--- config.mk ---
export PLATFORM = ihp-sg13g2
export DESIGN_NAME = mem_arbiter
export DESIGN_NICKNAME = d
export VERILOG_FILES = /design/src/rtl/mem_arb_pkg.sv /design/src/rtl/mem_arb_assemble.sv /design/src/rtl/mem_arbiter.sv
export SDC_FILE = /design/constraint.sdc
export NUM_CORES = 1
export LEC_CHECK = 0
export BUFFER_PORTS_ARGS = -buffer_cell sg13g2_buf_2
export CORE_ASPECT_RATIO = 0.7
export CORE_MARGIN = 20
export CORE_UTILIZATION = 61
export CTS_BUF_LIST = sg13g2_buf_8
export DETAILED_ROUTE_END_ITERATION = 12
export PLACE_DENSITY_LB_ADDON = 0.1
export RECOVER_POWER = 100
export SLEW_MARGIN = 20
export SYNTH_ARGS = -nofsm -noshare
export SYNTH_HDL_FRONTEND = slang
export SYNTH_SLANG_ARGS = --single-unit
--- constraint.sdc ---
create_clock -name clk_in -period 2.3 [get_ports clk_in]
set_input_delay 0.23 -clock clk_in [delete_from_list [all_inputs] [get_ports clk_in]]
set_output_delay 0.23 -clock clk_in [all_outputs]
set_load 0.005 [all_outputs]
--- src/rtl/mem_arb_pkg.sv ---
// mem_arb_pkg: shared state encoding, length constants, stall indices and
// length decode for the byte-wide RAM port arbiter.
package mem_arb_pkg;

  localparam int unsigned DATA_W = 32;
  localparam int unsigned BYTE_W = 8;
  localparam int unsigned CNT_W  = 3;
  localparam int unsigned LANE_W = 2;

  typedef enum logic [1:0] {
    IDLE   = 2'd0,
    IF_RD  = 2'd1,
    MEM_RD = 2'd2,
    MEM_WR = 2'd3
  } arb_state_e;

  localparam logic [CNT_W-1:0] LEN_B = 3'd1;
  localparam logic [CNT_W-1:0] LEN_H = 3'd2;
  localparam logic [CNT_W-1:0] LEN_W = 3'd4;

  // Bit positions in the stall controller's freeze vector.
  localparam int unsigned STALL_PC    = 0;
  localparam int unsigned STALL_IF_ID = 1;

  // Any length other than 1 or 2 bytes is a full word.
  function automatic logic [CNT_W-1:0] len_bytes(input logic [CNT_W-1:0] len);
    case (len)
      LEN_B:   len_bytes = LEN_B;
      LEN_H:   len_bytes = LEN_H;
      default: len_bytes = LEN_W;
    endcase
  endfunction

endpackage

--- src/rtl/mem_arb_assemble.sv ---
// mem_arb_assemble: byte-lane shift-in register shared by IF and MEM reads.
// word_c already contains the byte being loaded this cycle so the caller can
// register the finished word on the same edge as the last byte.
module mem_arb_assemble
  import mem_arb_pkg::*;
(
  input  logic              clk,
  input  logic              rst,
  input  logic              clr,
  input  logic              load,
  input  logic [LANE_W-1:0] lane,
  input  logic [BYTE_W-1:0] din,
  output logic [DATA_W-1:0] word_c
);

  logic [DATA_W-1:0] acc;
  logic [DATA_W-1:0] merged;

  // Merge the incoming byte into its lane; untouched lanes stay zero after clr.
  always_comb begin
    merged = acc;
    if (load) begin
      merged[{lane, 3'b000} +: BYTE_W] = din;
    end
  end

  // Accumulator: cleared at the start of every read.
  always_ff @(posedge clk) begin
    if (rst || clr) begin
      acc <= '0;
    end else begin
      acc <= merged;
    end
  end

  assign word_c = merged;

endmodule

--- src/rtl/mem_arbiter.sv ---
// mem_arbiter: serialises IF word fetches and MEM 1/2/4-byte loads/stores onto
// a single byte-wide synchronous RAM port. MEM has priority; a taken branch
// cancels an in-flight fetch. Optional tracing under MEM_ARB_TRACE_EN.
module mem_arbiter
  import mem_arb_pkg::*;
#(
  parameter int unsigned ADDR_W = 32
) (
  input  logic              clk_in,
  input  logic              rst_in,
  input  logic              rdy_in,
  input  logic              branch_or_not,
  input  logic              if_req,
  input  logic [ADDR_W-1:0] if_addr,
  output logic [DATA_W-1:0] if_data,
  output logic              if_done,
  output logic              if_stall_req,
  input  logic              mem_req,
  input  logic              mem_we,
  input  logic [CNT_W-1:0]  mem_len,
  input  logic [ADDR_W-1:0] mem_addr,
  input  logic [DATA_W-1:0] mem_wdata,
  output logic [DATA_W-1:0] mem_rdata,
  output logic              mem_done,
  output logic              mem_stall_req,
  input  logic [BYTE_W-1:0] ram_din,
  output logic [BYTE_W-1:0] ram_dout,
  output logic [ADDR_W-1:0] ram_a,
  output logic              ram_wr
);

  arb_state_e        state_q, state_n;
  logic [CNT_W-1:0]  cnt_q, cnt_n;
  logic [CNT_W-1:0]  nbytes_q, nbytes_n;
  logic [ADDR_W-1:0] base_q, base_n;
  logic [ADDR_W-1:0] ram_a_q, ram_a_n;
  logic [BYTE_W-1:0] ram_dout_q, ram_dout_n;
  logic              ram_wr_q, ram_wr_n;
  logic [DATA_W-1:0] if_data_q, if_data_n;
  logic [DATA_W-1:0] mem_rdata_q, mem_rdata_n;
  logic              if_done_q, if_done_n;
  logic              mem_done_q, mem_done_n;

  logic              asm_clr, asm_load;
  logic [LANE_W-1:0] asm_lane;
  logic [DATA_W-1:0] asm_word;
  logic [BYTE_W-1:0] wr_byte;
  logic              last_rd;

  // cnt counts addresses issued; data for byte k arrives when cnt == k+2.
  assign asm_lane = LANE_W'(cnt_q - 3'd2);
  assign last_rd  = (cnt_q == CNT_W'(nbytes_q + 3'd1));
  assign wr_byte  = BYTE_W'(mem_wdata >> {cnt_q[1:0], 3'b000});

  mem_arb_assemble u_assemble (
    .clk    (clk_in),
    .rst    (rst_in),
    .clr    (asm_clr),
    .load   (asm_load),
    .lane   (asm_lane),
    .din    (ram_din),
    .word_c (asm_word)
  );

  // State register and registered outputs.
  always_ff @(posedge clk_in) begin
    if (rst_in) begin
      state_q     <= IDLE;
      cnt_q       <= '0;
      nbytes_q    <= '0;
      base_q      <= '0;
      ram_a_q     <= '0;
      ram_dout_q  <= '0;
      ram_wr_q    <= 1'b0;
      if_data_q   <= '0;
      mem_rdata_q <= '0;
      if_done_q   <= 1'b0;
      mem_done_q  <= 1'b0;
    end else begin
      state_q     <= state_n;
      cnt_q       <= cnt_n;
      nbytes_q    <= nbytes_n;
      base_q      <= base_n;
      ram_a_q     <= ram_a_n;
      ram_dout_q  <= ram_dout_n;
      ram_wr_q    <= ram_wr_n;
      if_data_q   <= if_data_n;
      mem_rdata_q <= mem_rdata_n;
      if_done_q   <= if_done_n;
      mem_done_q  <= mem_done_n;
    end
  end

  // Next-state and next-output logic; everything holds while rdy_in is low.
  always_comb begin
    state_n     = state_q;
    cnt_n       = cnt_q;
    nbytes_n    = nbytes_q;
    base_n      = base_q;
    ram_a_n     = ram_a_q;
    ram_dout_n  = ram_dout_q;
    ram_wr_n    = ram_wr_q;
    if_data_n   = if_data_q;
    mem_rdata_n = mem_rdata_q;
    if_done_n   = if_done_q;
    mem_done_n  = mem_done_q;
    asm_clr     = 1'b0;
    asm_load    = 1'b0;

    if (rdy_in) begin
      if_done_n  = 1'b0;
      mem_done_n = 1'b0;
      ram_wr_n   = 1'b0;
      case (state_q)
        IDLE: begin
          // The done cycle still sees the finished request held high.
          if (!if_done_q && !mem_done_q) begin
            if (mem_req) begin
              base_n   = mem_addr;
              nbytes_n = len_bytes(mem_len);
              ram_a_n  = mem_addr;
              cnt_n    = 3'd1;
              asm_clr  = 1'b1;
              if (mem_we) begin
                state_n    = MEM_WR;
                ram_dout_n = mem_wdata[BYTE_W-1:0];
                ram_wr_n   = 1'b1;
              end else begin
                state_n = MEM_RD;
              end
            end else if (if_req && !branch_or_not) begin
              base_n   = if_addr;
              nbytes_n = LEN_W;
              ram_a_n  = if_addr;
              cnt_n    = 3'd1;
              asm_clr  = 1'b1;
              state_n  = IF_RD;
            end
          end
        end
        IF_RD, MEM_RD: begin
          if (state_q == IF_RD && branch_or_not) begin
            state_n = IDLE;
            cnt_n   = '0;
          end else begin
            cnt_n = cnt_q + 3'd1;
            if (cnt_q < nbytes_q) begin
              ram_a_n = base_q + ADDR_W'(cnt_q);
            end
            if (cnt_q >= 3'd2) begin
              asm_load = 1'b1;
            end
            if (last_rd) begin
              state_n = IDLE;
              cnt_n   = '0;
              if (state_q == IF_RD) begin
                if_done_n = 1'b1;
                if_data_n = asm_word;
              end else begin
                mem_done_n  = 1'b1;
                mem_rdata_n = asm_word;
              end
            end
          end
        end
        MEM_WR: begin
          if (cnt_q < nbytes_q) begin
            ram_a_n    = base_q + ADDR_W'(cnt_q);
            ram_dout_n = wr_byte;
            ram_wr_n   = 1'b1;
            cnt_n      = cnt_q + 3'd1;
          end else begin
            state_n    = IDLE;
            cnt_n      = '0;
            mem_done_n = 1'b1;
          end
        end
        default: begin
          state_n = IDLE;
          cnt_n   = '0;
        end
      endcase
    end
  end

  assign ram_a         = ram_a_q;
  assign ram_dout      = ram_dout_q;
  assign ram_wr        = ram_wr_q & rdy_in;
  assign if_data       = if_data_q;
  assign if_done       = if_done_q & ~branch_or_not;
  assign mem_rdata     = mem_rdata_q;
  assign mem_done      = mem_done_q;
  assign if_stall_req  = if_req & ~if_done;
  assign mem_stall_req = mem_req & ~mem_done;

`ifdef MEM_ARB_TRACE_EN
  logic [31:0] if_xact_cnt;
  logic [31:0] mem_xact_cnt;
  logic [31:0] cancel_cnt;

  // Transaction and cancellation counters with a trace line per completion.
  always_ff @(posedge clk_in) begin
    if (rst_in) begin
      if_xact_cnt  <= '0;
      mem_xact_cnt <= '0;
      cancel_cnt   <= '0;
    end else if (rdy_in) begin
      if (if_done_n) begin
        if_xact_cnt <= if_xact_cnt + 32'd1;
        $display("mem_arb: IF  addr=%h data=%h", base_q, if_data_n);
      end
      if (mem_done_n) begin
        mem_xact_cnt <= mem_xact_cnt + 32'd1;
        $display("mem_arb: %s addr=%h data=%h", (state_q == MEM_WR) ? "ST " : "LD ",
                 base_q, (state_q == MEM_WR) ? mem_wdata : mem_rdata_n);
      end
      if (state_q == IF_RD && branch_or_not) begin
        cancel_cnt <= cancel_cnt + 32'd1;
      end
    end
  end
`endif

endmodule

==> results of run 1 <==
## power by group
group / switching [mW] / internal (mW)
Combinational: 0.445 / 0.298
Clock: 0.930 / 1.58
Sequential: 0.0775 / 4.42
Total: 1.45 / 6.30
## layer usage
| layer | track usage (%) | up-vias |
|---|---|---|
| Metal1 | - | 4457 |
| Metal2 | 26.2 | 3812 |
| Metal3 | 20.4 | 150 |
| Metal4 | 0.147 | 0 |
| Metal5 | 0 | - |
## cells by family (layout without fill, tap and decap cells)
kind of cell / Yosys count / after routing
other: 1 / 179
multiplexers: 77 / 77
AO/OA/AOI/OAI: 132 / 132
buffers and inverters: 118 / 408
XOR/XNOR: 28 / 28
flip-flops: 179 / 179
AND/OR/NAND/NOR: 520 / 520
## state kept, by name, summed over array words and instances, names as in the netlist, 2 cells and up
name / cells
base_q: 32
cnt_q: 3
if_data: 32
mem_rdata: 32
nbytes_q: 3
ram_a: 32
ram_dout: 8
state_q: 2
u_assemble.acc: 32
## area by class of cell
class | count | area (um^2) | share of cell area [%]
clock inverters | 13 | 70.8 | 0.326
inverters | 23 | 125 | 0.576
tie cells | 179 | 1300 | 5.98
repair buffers | 323 | 2550 | 11.7
flip-flops and latches | 179 | 8770 | 40.3
clock buffers | 49 | 1160 | 5.32
multi-input cells | 757 | 7770 | 35.7
## path summary, 6_finish.rpt
path	endpoint	slack (ns)	cells past startpoint	start
min reg2reg	ram_a[22]	0.29	2	ram_a[22]
min	nbytes_q[1]	0.15	4	mem_len[0]
max reg2reg	mem_rdata[16]	0.35	9	cnt_q[1]
max	mem_rdata[16]	0.35	9	cnt_q[1]
## tightest hold or removal path: stages
cell and delay [ns]:
buf_2 0.07, nor4_1 0.04, a21oi_1 0.05, nor2_1 0.03
## through the flow
stage	std cells	power (mW)	hold WS, ns
floorplan	1233	5.02	0.274
global placement	1461	5.27	0.282
detailed placement	1461	5.29	0.286
CTS	1523	7.76	0.124
global route	1523	7.99	0.123
finish	1523	7.75	0.146
## cells in the mapped netlist
library cell and instances:
a21o_1 14, a21oi_1 42, a221oi_1 17, a22oi_1 15
and2_1 19, and3_1 6, and4_1 9, buf_1 52
buf_16 1, buf_2 24, buf_4 9, buf_8 9
dfrbpq_1 179, inv_1 23, mux2_1 77, nand2_1 54
nand2b_1 13, nand2b_2 1, nand3_1 33, nand4_1 13
nor2_1 171, nor2_2 30, nor2b_1 48, nor2b_2 2
nor3_1 71, nor3_2 32, nor4_1 4, nor4_2 2
o21ai_1 44, or2_1 12, tiehi 1, xnor2_1 22
xor2_1 6
==> flow_summary_export.csv, run 1 <==
group,metric,value,unit
logic_synthesis,synth.avg_cell_area,16.9,um^2
power,p_per_area,356,mW/mm^2
detailed_routing,wl_metal3,19100,um
timing,fin_skew,0.00599,ns
logic_synthesis,synth_seq_area_share,49.3,%
finish,layout-drive-gt1-share,13.3,%
clock_network,clk_pin_slew,0.03,ns
setup_path,critPathKind,"reg2reg",
setup_path,path_common_cell,"buf_1",
clock_network,cts_hold_buf,0,
detailed_routing,drtIter0Drc,345,
timing,fin_crit,1.95,ns
global_route,grtUsageTotal,11.6,%
finish,antennaDiodeCount,0,
finish,fillers,1305,
detailed_routing,wire_per_inst,25.7,um
finish,layout_common_cells,"buf_1 (210), nor2_1 (188), dfrbpq_1 (179), tiehi (179), buf_2 (113)",
timing,drv_slew,0,
logic_synthesis,synth-compound-area-share,7.69,%
die,initial_utilization,62.5,%
global_route,grt_max_degree,17,
timing,fin_crit_sh,84.8,%
logic_synthesis,synth_cell_type_count,33,
status,violations,"max-fanout violations",
logic_synthesis,muxShareOfSynthArea,7.85,%
status,outcome,"complete, but fails checks",
timing,finalSetupTns,0,ns
timing,setup_ws,0.350,ns
power,ir_drop,0.00747,V
detailed_routing,wl,39200,um
logic_synthesis,synth.top_cell.area_share,49.3,%
detailed_routing,wl_metal2,19300,um
detailed_routing,dr_wl_metal4,773,um
power,leakagePower,534,nW
logic_synthesis,synth_comb_area_leader,"simple AND/OR/NAND/NOR gates",
finish,syn_to_final_growth,22.2,%
die,dieHeight,183,um
timing,rsz0062_at_grt,"no",
detailed_routing,drc,0,
die,num_tap_cells,0,
timing,setup_viol,0,
logic_synthesis,synth_xor_area_share,2.28,%
setup_path,critPathBufInv,3,
global_route,overflow,0,
clock_network,post-cts-setup-buffers,0,
timing,max_freq,513,MHz
die,io_pins,223,
timing,drv_fanout,1,
logic_synthesis,yosysTopAreaCell,"dfrbpq_1",
global_route,grt_pass1_vias,8854,
detailed_routing,topRoutingLayerUsed,"Metal4",
logic_synthesis,netlist_area,0.0178,mm^2
finish,utilization,76.4,%
clock_network,cts.sinks,179,
clock_network,cts_resized,0,
logic_synthesis,synth_area_leaders,"dfrbpq_1 (49%), mux2_1 (7.9%), nor2_1 (7.0%), nor3_1 (3.6%), nor3_2 (2.9%)",
clock_network,clock_latency,0.31,ns
detailed_routing,vias,8419,
setup_path,max_stage_delay,0.31,ns
placed_design,dp_hpwl,31700,um
setup_path,crit_path_end_kind,"register",
detailed_routing,viasPerCell,5.53,
setup_path,cp_data_arrival_time,2.12,ns
clock_network,cts_tree,"built",
die,num_rows,37,
logic_synthesis,synth-seq-cells,179,
placed_design,place_area,0.0209,mm^2
timing,hold_viol,0,
global_route,antenna_found_initial,0,
global_route,grt_pass1_wl,60100,um
timing,worst_pin_slew,0.453,ns
hold_path,holdCritPathClass,"in2reg",
job,cap_violations,0,
clock_network,cts-root-buf,"buf_8",
setup_path,crit_required,2.47,ns
logic_synthesis,syn_inst,1055,
setup_path,crit_chain,"buf_1 > nor2b_2 > a221oi_1 > or2_1 > nor3_1 > buf_1 > buf_1 > nor2_1 > nor3_1",
setup_path,slowest_stage,"nor3_1",
clock_network,cts_buffers,49,
setup_path,startpoint_type,"register",
die,core-area,0.0285,mm^2
finish,design_area,0.0217,mm^2
die,die_x,244,um
logic_synthesis,synthSimpleGateAreaFrac,26.6,%
detailed_routing,ant_nets,0,
setup_path,path_max_fanout,8,
detailed_routing,drt_first_pass_iters,7,
setup_path,path_delay_family,"simple AND/OR/NAND/NOR gates",
logic_synthesis,yosysWarnings,1,
placed_design,gp_congestion,0.545,
placed_design,io_buffers,222,
placed_design,dp_slack,0.474,ns
clock_network,clock_path_buffers,3,
timing,slew-limit-headroom,81.9,%
clock_network,htree_num_levels,5,
die,die_area,0.0446,mm^2
finish,final_common_cell,"buf_1",
finish,fin_nets,1626,
Power figures use the tool's default switching activity.
==> run 2, diff against run 1 <==
--- a/config.mk
+++ b/config.mk
@@ -8,7 +8,7 @@
 export BUFFER_PORTS_ARGS = -buffer_cell sg13g2_buf_2
 export CORE_ASPECT_RATIO = 0.7
 export CORE_MARGIN = 20
-export CORE_UTILIZATION = 61
+export CORE_UTILIZATION = 51
 export CTS_BUF_LIST = sg13g2_buf_8
 export DETAILED_ROUTE_END_ITERATION = 12
 export PLACE_DENSITY_LB_ADDON = 0.1
==> constraint.sdc (replaced) <==
create_clock -name clk_in -period 1.6 [get_ports clk_in]
set_input_delay 0.16 -clock clk_in [delete_from_list [all_inputs] [get_ports clk_in]]
set_output_delay 0.16 -clock clk_in [all_outputs]
set_load 0.005 [all_outputs]
==> flow_summary_export.csv, run 2 (synthesis results as in run 1) <==
group,metric,value,unit
placed_design,dp_hpwl,32700,um
timing,fin_crit_sh,94.5,%
timing,rsz0062_at_grt,"no",
finish,finalNonFillerCells,1553,
finish,final_common_cell,"buf_1",
setup_path,crit_path_end_kind,"register",
finish,layout_common_cells,"buf_1 (210), tiehi (179), dfrbpq_1 (178)",
global_route,grtUsageTotal,10.1,%
die,num_rows,40,
global_route,overflow,0,
setup_path,startpoint_type,"register",
global_route,grt_pass1_wl,60700,um
clock_network,cts_buffers,49,
global_route,grt_max_degree,17,
timing,fin_crit,1.51,ns
placed_design,gp_congestion,0.583,
timing,max_freq,661,MHz
setup_path,max_stage_delay,0.22,ns
clock_network,cts_tree,"built",
hold_path,holdCritPathClass,"in2reg",
timing,setup_viol,0,
detailed_routing,drc,0,
finish,fin_nets,1656,
power,p_per_area,506,mW/mm^2
clock_network,htree_num_levels,5,
timing,drv_fanout,1,
power,power_frac_clock,32.3,%
setup_path,crit_chain,"buf_2 > xnor2_1 > a221oi_1 > or2_2 > nor4_2 > buf_8 > buf_2 > nor2_2 > nor3_1",
clock_network,clock_path_buffers,3,
placed_design,post-place-cells,1490,
status,violations,"max-fanout violations",
global_route,grt_pass1_vias,8807,
die,die_area,0.0517,mm^2
placed_design,io_buffers,222,
timing,drv_slew,0,
timing,hold_viol,0,
setup_path,slowest_stage,"dfrbpq_1",
detailed_routing,wl,40500,um
finish,antennaDiodeCount,0,
power,p_total,11.2,mW
setup_path,path_max_fanout,8,
clock_network,cts-root-buf,"buf_8",
job,cap_violations,0,
die,core-area,0.0337,mm^2
timing,fin_skew,0.0126,ns
die,dieHeight,196,um
clock_network,cts_hold_buf,0,
timing,finalSetupTns,0,ns
power,switching_share,18.9,%
detailed_routing,drtIter0Drc,428,
finish,layout-drive-gt1-share,16.0,%
detailed_routing,viasPerCell,5.35,
power,p_int,9.09,mW
power,power_frac_comb,10.0,%
timing,slew-limit-headroom,84.3,%
setup_path,crit_required,1.77,ns
detailed_routing,vias,8314,
die,die_x,263,um
power,p_sw,2.12,mW
clock_network,clk_pin_slew,0.03,ns
clock_network,clock_latency,0.31,ns
die,io_pins,223,
setup_path,path_common_cell,"buf_2",
power,ir_drop,0.00589,V
global_route,antenna_found_initial,0,
timing,worst_pin_slew,0.394,ns
detailed_routing,ant_nets,0,
timing,whs,0.0801,ns
detailed_routing,wire_per_inst,26.1,um
power,seqPwrFrac,57.7,%
setup_path,cp_data_arrival_time,1.68,ns
die,num_tap_cells,0,
detailed_routing,drt_first_pass_iters,4,
finish,fillers,1778,
finish,syn_to_final_growth,24.5,%
power,leakagePower,823,nW
setup_path,critPathKind,"reg2reg",
die,initial_utilization,52.8,%
clock_network,cts.sinks,179,
status,outcome,"complete, but fails checks",
## run 2: changes by cell type in the layout (fill, tap and decap cells not counted), sizes merged
| cell | change |
|---|---|
| buf | +30 |
## run 2: power groups by stage
stage	sequential (mW)	combinational [mW]	clock (mW)
floorplan	6.48	0.736	0
global placement	6.52	1.12	0
CTS	6.47	1.15	3.64
finish	6.47	1.12	3.62
global route	6.49	1.25	3.83
detailed placement	6.52	1.14	0
## run 2: worst max-delay path, delay by kind of cell (launching register included)
family	cells	cell delay, ns
simple gates	4	0.49
buf+inv	3	0.46
flops	1	0.22
xor+xnor	1	0.11
compound gates	1	0.10
## run 2: layer usage
metal / vias up / routed length [um] / global-route usage [%]
Metal1: 4508 / - / -
Metal2: 3714 / 19500 / 22.1
Metal3: 92 / 20600 / 18.7
Metal4: 0 / 463 / 0
Metal5: - / 0 / 0
## run 2: cell type report
class | instances | area, um^2 | share of cell area (%)
inverters | 23 | 125 | 0.565
multi-input cells | 757 | 7830 | 35.3
repair buffers | 353 | 2910 | 13.1
clock buffers | 49 | 1160 | 5.22
tie cells | 179 | 1300 | 5.86
clock inverters | 13 | 70.8 | 0.319
flip-flops and latches | 179 | 8770 | 39.6
## run 2: repair_timing
action / 4_1_cts / 5_1_grt
setup buffers: 0 / 1
setup endpoints to repair: 0 / 24
resized for setup: 0 / 10
endpoints found under the hold margin: 0 / 0
## run 2: path summary, 6_finish.rpt
check	startpoint	endpoint	slack (ns)	cells past startpoint
max	cnt_q[1]	if_data[5]	0.09	9
min	rst_in	base_q[28]	0.08	2
max reg2reg	cnt_q[1]	if_data[5]	0.09	9
min reg2reg	ram_a[8]	ram_a[8]	0.28	2
## run 2: per-stage QoR
stage / setup slack [ns] / util (%) / instance area [um^2]
final: 0.0879 / 65.8 / 22200
after global routing: 0.000480 / 65.8 / 22200
after detailed placement: 0.0691 / 63.1 / 21200
after global placement: 0.130 / 63.1 / 21200
after floorplan: 0.251 / - / 19100
after CTS: 0.0577 / 66.7 / 22500
==> run 3, diff against run 2 <==
--- a/config.mk
+++ b/config.mk
@@ -9,8 +9,9 @@
 export CORE_ASPECT_RATIO = 0.7
 export CORE_MARGIN = 20
 export CORE_UTILIZATION = 51
-export CTS_BUF_LIST = sg13g2_buf_8
+export CTS_BUF_LIST = sg13g2_buf_2
 export DETAILED_ROUTE_END_ITERATION = 12
+export HOLD_SLACK_MARGIN = 0.12
 export PLACE_DENSITY_LB_ADDON = 0.1
 export RECOVER_POWER = 100
 export SLEW_MARGIN = 20
==> flow_summary_export.csv, run 3 (synthesis results as in run 1) <==
group,metric,value,unit
global_route,grtUsageTotal,10.7,%
timing,rsz0062_at_grt,"yes",
detailed_routing,vias,8886,
placed_design,io_buffers,222,
setup_path,slowest_stage,"dlygate4sd3_1",
clock_network,cts-root-buf,"buf_2",
setup_path,startpoint_type,"input port",
finish,fin_nets,1763,
global_route,overflow,0,
setup_path,max_stage_delay,0.41,ns
setup_path,cp_data_arrival_time,1.90,ns
setup_path,path_delay_family,"buffers and inverters",
timing,drv_fanout,1,
power,ir_drop,0.00528,V
finish,syn_to_final_growth,30.6,%
detailed_routing,viasPerCell,5.35,
setup_path,critPathKind,"in2reg",
status,violations,"max-fanout violations",
finish,design_area,0.0232,mm^2
die,core-area,0.0337,mm^2
placed_design,dp_hpwl,32700,um
setup_path,crit_required,1.93,ns
detailed_routing,wl,43400,um
timing,fin_crit,1.57,ns
finish,final_common_cell,"buf_1",
die,io_pins,223,
die,initial_utilization,52.8,%
setup_path,crit_path_end_kind,"register",
setup_path,critPathLaunch,"mem_req",
job,cap_violations,0,
setup_path,critPathCapture,"ram_a[12]",
detailed_routing,drtIter0Drc,493,
timing,fin_crit_sh,98.1,%
clock_network,htree_num_levels,5,
setup_path,r2r_cells,7,
timing,max_freq,637,MHz
setup_path,path_max_fanout,8,
setup_path,crit_chain,"dlygate4sd3_1 > buf_1 > buf_2 > buf_1 > mux2_1 > dlygate4sd3_1 > or2_1 > o21ai_1 > o21ai_1",
setup_path,critPathBufInv,5,
timing,setup_viol,0,
die,die_x,263,um
die,num_rows,40,
die,dieHeight,196,um
timing,hold_viol,0,
detailed_routing,drc,0,
global_route,grt_max_degree,17,
detailed_routing,drt_first_pass_iters,4,
setup_path,worst-path-stages,9,
clock_network,clk_pin_slew,0.07,ns
die,die_area,0.0517,mm^2
setup_path,rrSetupSlack,0.06,ns
die,num_tap_cells,0,
timing,setup_ws,0.0298,ns
setup_path,r2r-end,"ram_a[22]",
status,outcome,"complete, but fails checks",
clock_network,clock_path_buffers,3,
timing,drv_slew,0,
timing,slew-limit-headroom,82.9,%
global_route,antenna_found_initial,0,
finish,layout_common_cells,"buf_1 (208), buf_2 (185), tiehi (179)",
timing,fin_skew,0.0214,ns
clock_network,clock_latency,0.45,ns
global_route,grt_pass1_vias,9339,
clock_network,cts_buffers,49,
finish,layout-drive-gt1-share,15.4,%
placed_design,dp_slack,0.0691,ns
timing,worst_pin_slew,0.429,ns
power,p_per_area,407,mW/mm^2
placed_design,place_area,0.0212,mm^2
setup_path,worst_r2r_startpoint,"base_q[11]",
detailed_routing,wire_per_inst,26.2,um
detailed_routing,ant_nets,0,
clock_network,cts_tree,"built",
global_route,grt_pass1_wl,64500,um
power,leakagePower,772,nW
hold_path,holdCritPathClass,"in2reg",
finish,antennaDiodeCount,0,
clock_network,cts.sinks,179,
placed_design,gp_congestion,0.583,
[run 3: cell types whose count changed in the layout (fill, tap and decap cells not counted), sizes merged]
cell         delta
dlygate4sd3   +107
[run 3: worst reg2reg max path, stage delays in order (launching register included)]
cell and delay [ns]:
dfrbpq_1 0.24, and4_1 0.21, and4_1 0.22, and4_2 0.23, buf_2 0.14, mux2_1 0.18
a221oi_1 0.12, o21ai_1 0.08
[run 3: layer usage]
metal | global-route usage (%) | routed length (um) | share of wire (%)
Metal2 | 24.6 | 21600 | 50
Metal3 | 18.8 | 21000 | 48
Metal4 | 0 | 761 | 1.8
Metal5 | 0 | 72 | 0.17
[run 3: power by group]
part	switching, mW	internal [mW]
sequential	0.114	6.29
clock	1.10	0.632
combinational	0.691	0.629
total	1.90	7.55
[run 3: worst min-delay path by stage]
stage | to | depth (start not counted) | slack (ns) | start
4_1_cts | ram_dout[0] | 6 | 0.12 | mem_wdata[24]
3_3_place_gp | ram_a[5] | 2 | 0.28 | ram_a[5]
6_report | ram_dout[4] | 6 | 0.16 | mem_wdata[28]
3_5_place_dp | ram_a[8] | 2 | 0.28 | ram_a[8]
2_1_floorplan | ram_a[19] | 2 | 0.27 | ram_a[19]
5_1_grt | ram_dout[2] | 6 | 0.12 | mem_wdata[26]
[run 3: what timing repair did]
action,CTS,global route
hold buffers,99,8
setup buffers,0,1
hold endpoints to repair,148,7
resized for setup,0,16
endpoints found under the setup margin,0,40
[run 3: per-stage QoR]
step / hold slack, ns / total power, mW / util, % / std cells / setup TNS [ns]
finish: 0.161 / 9.45 / 69.0 / 1660 / 0
global route: 0.124 / 9.77 / 69.0 / 1660 / -0.0877
CTS: 0.120 / 9.44 / 69.4 / 1651 / 0
detailed placement: 0.282 / 7.66 / 63.1 / 1490 / 0
global placement: 0.279 / 7.64 / 63.1 / 1490 / 0
floorplan: 0.274 / 7.22 / - / 1233 / 0
[run 3: area by class of cell]
cell class	instances	area (um^2)
clock buffer	49	445
clock inverter	13	70.8
fill	1688	10400
inverter	23	125
multi-input combinational	757	7860
sequential	179	8770
tie	179	1300
timing repair buffer	460	4660
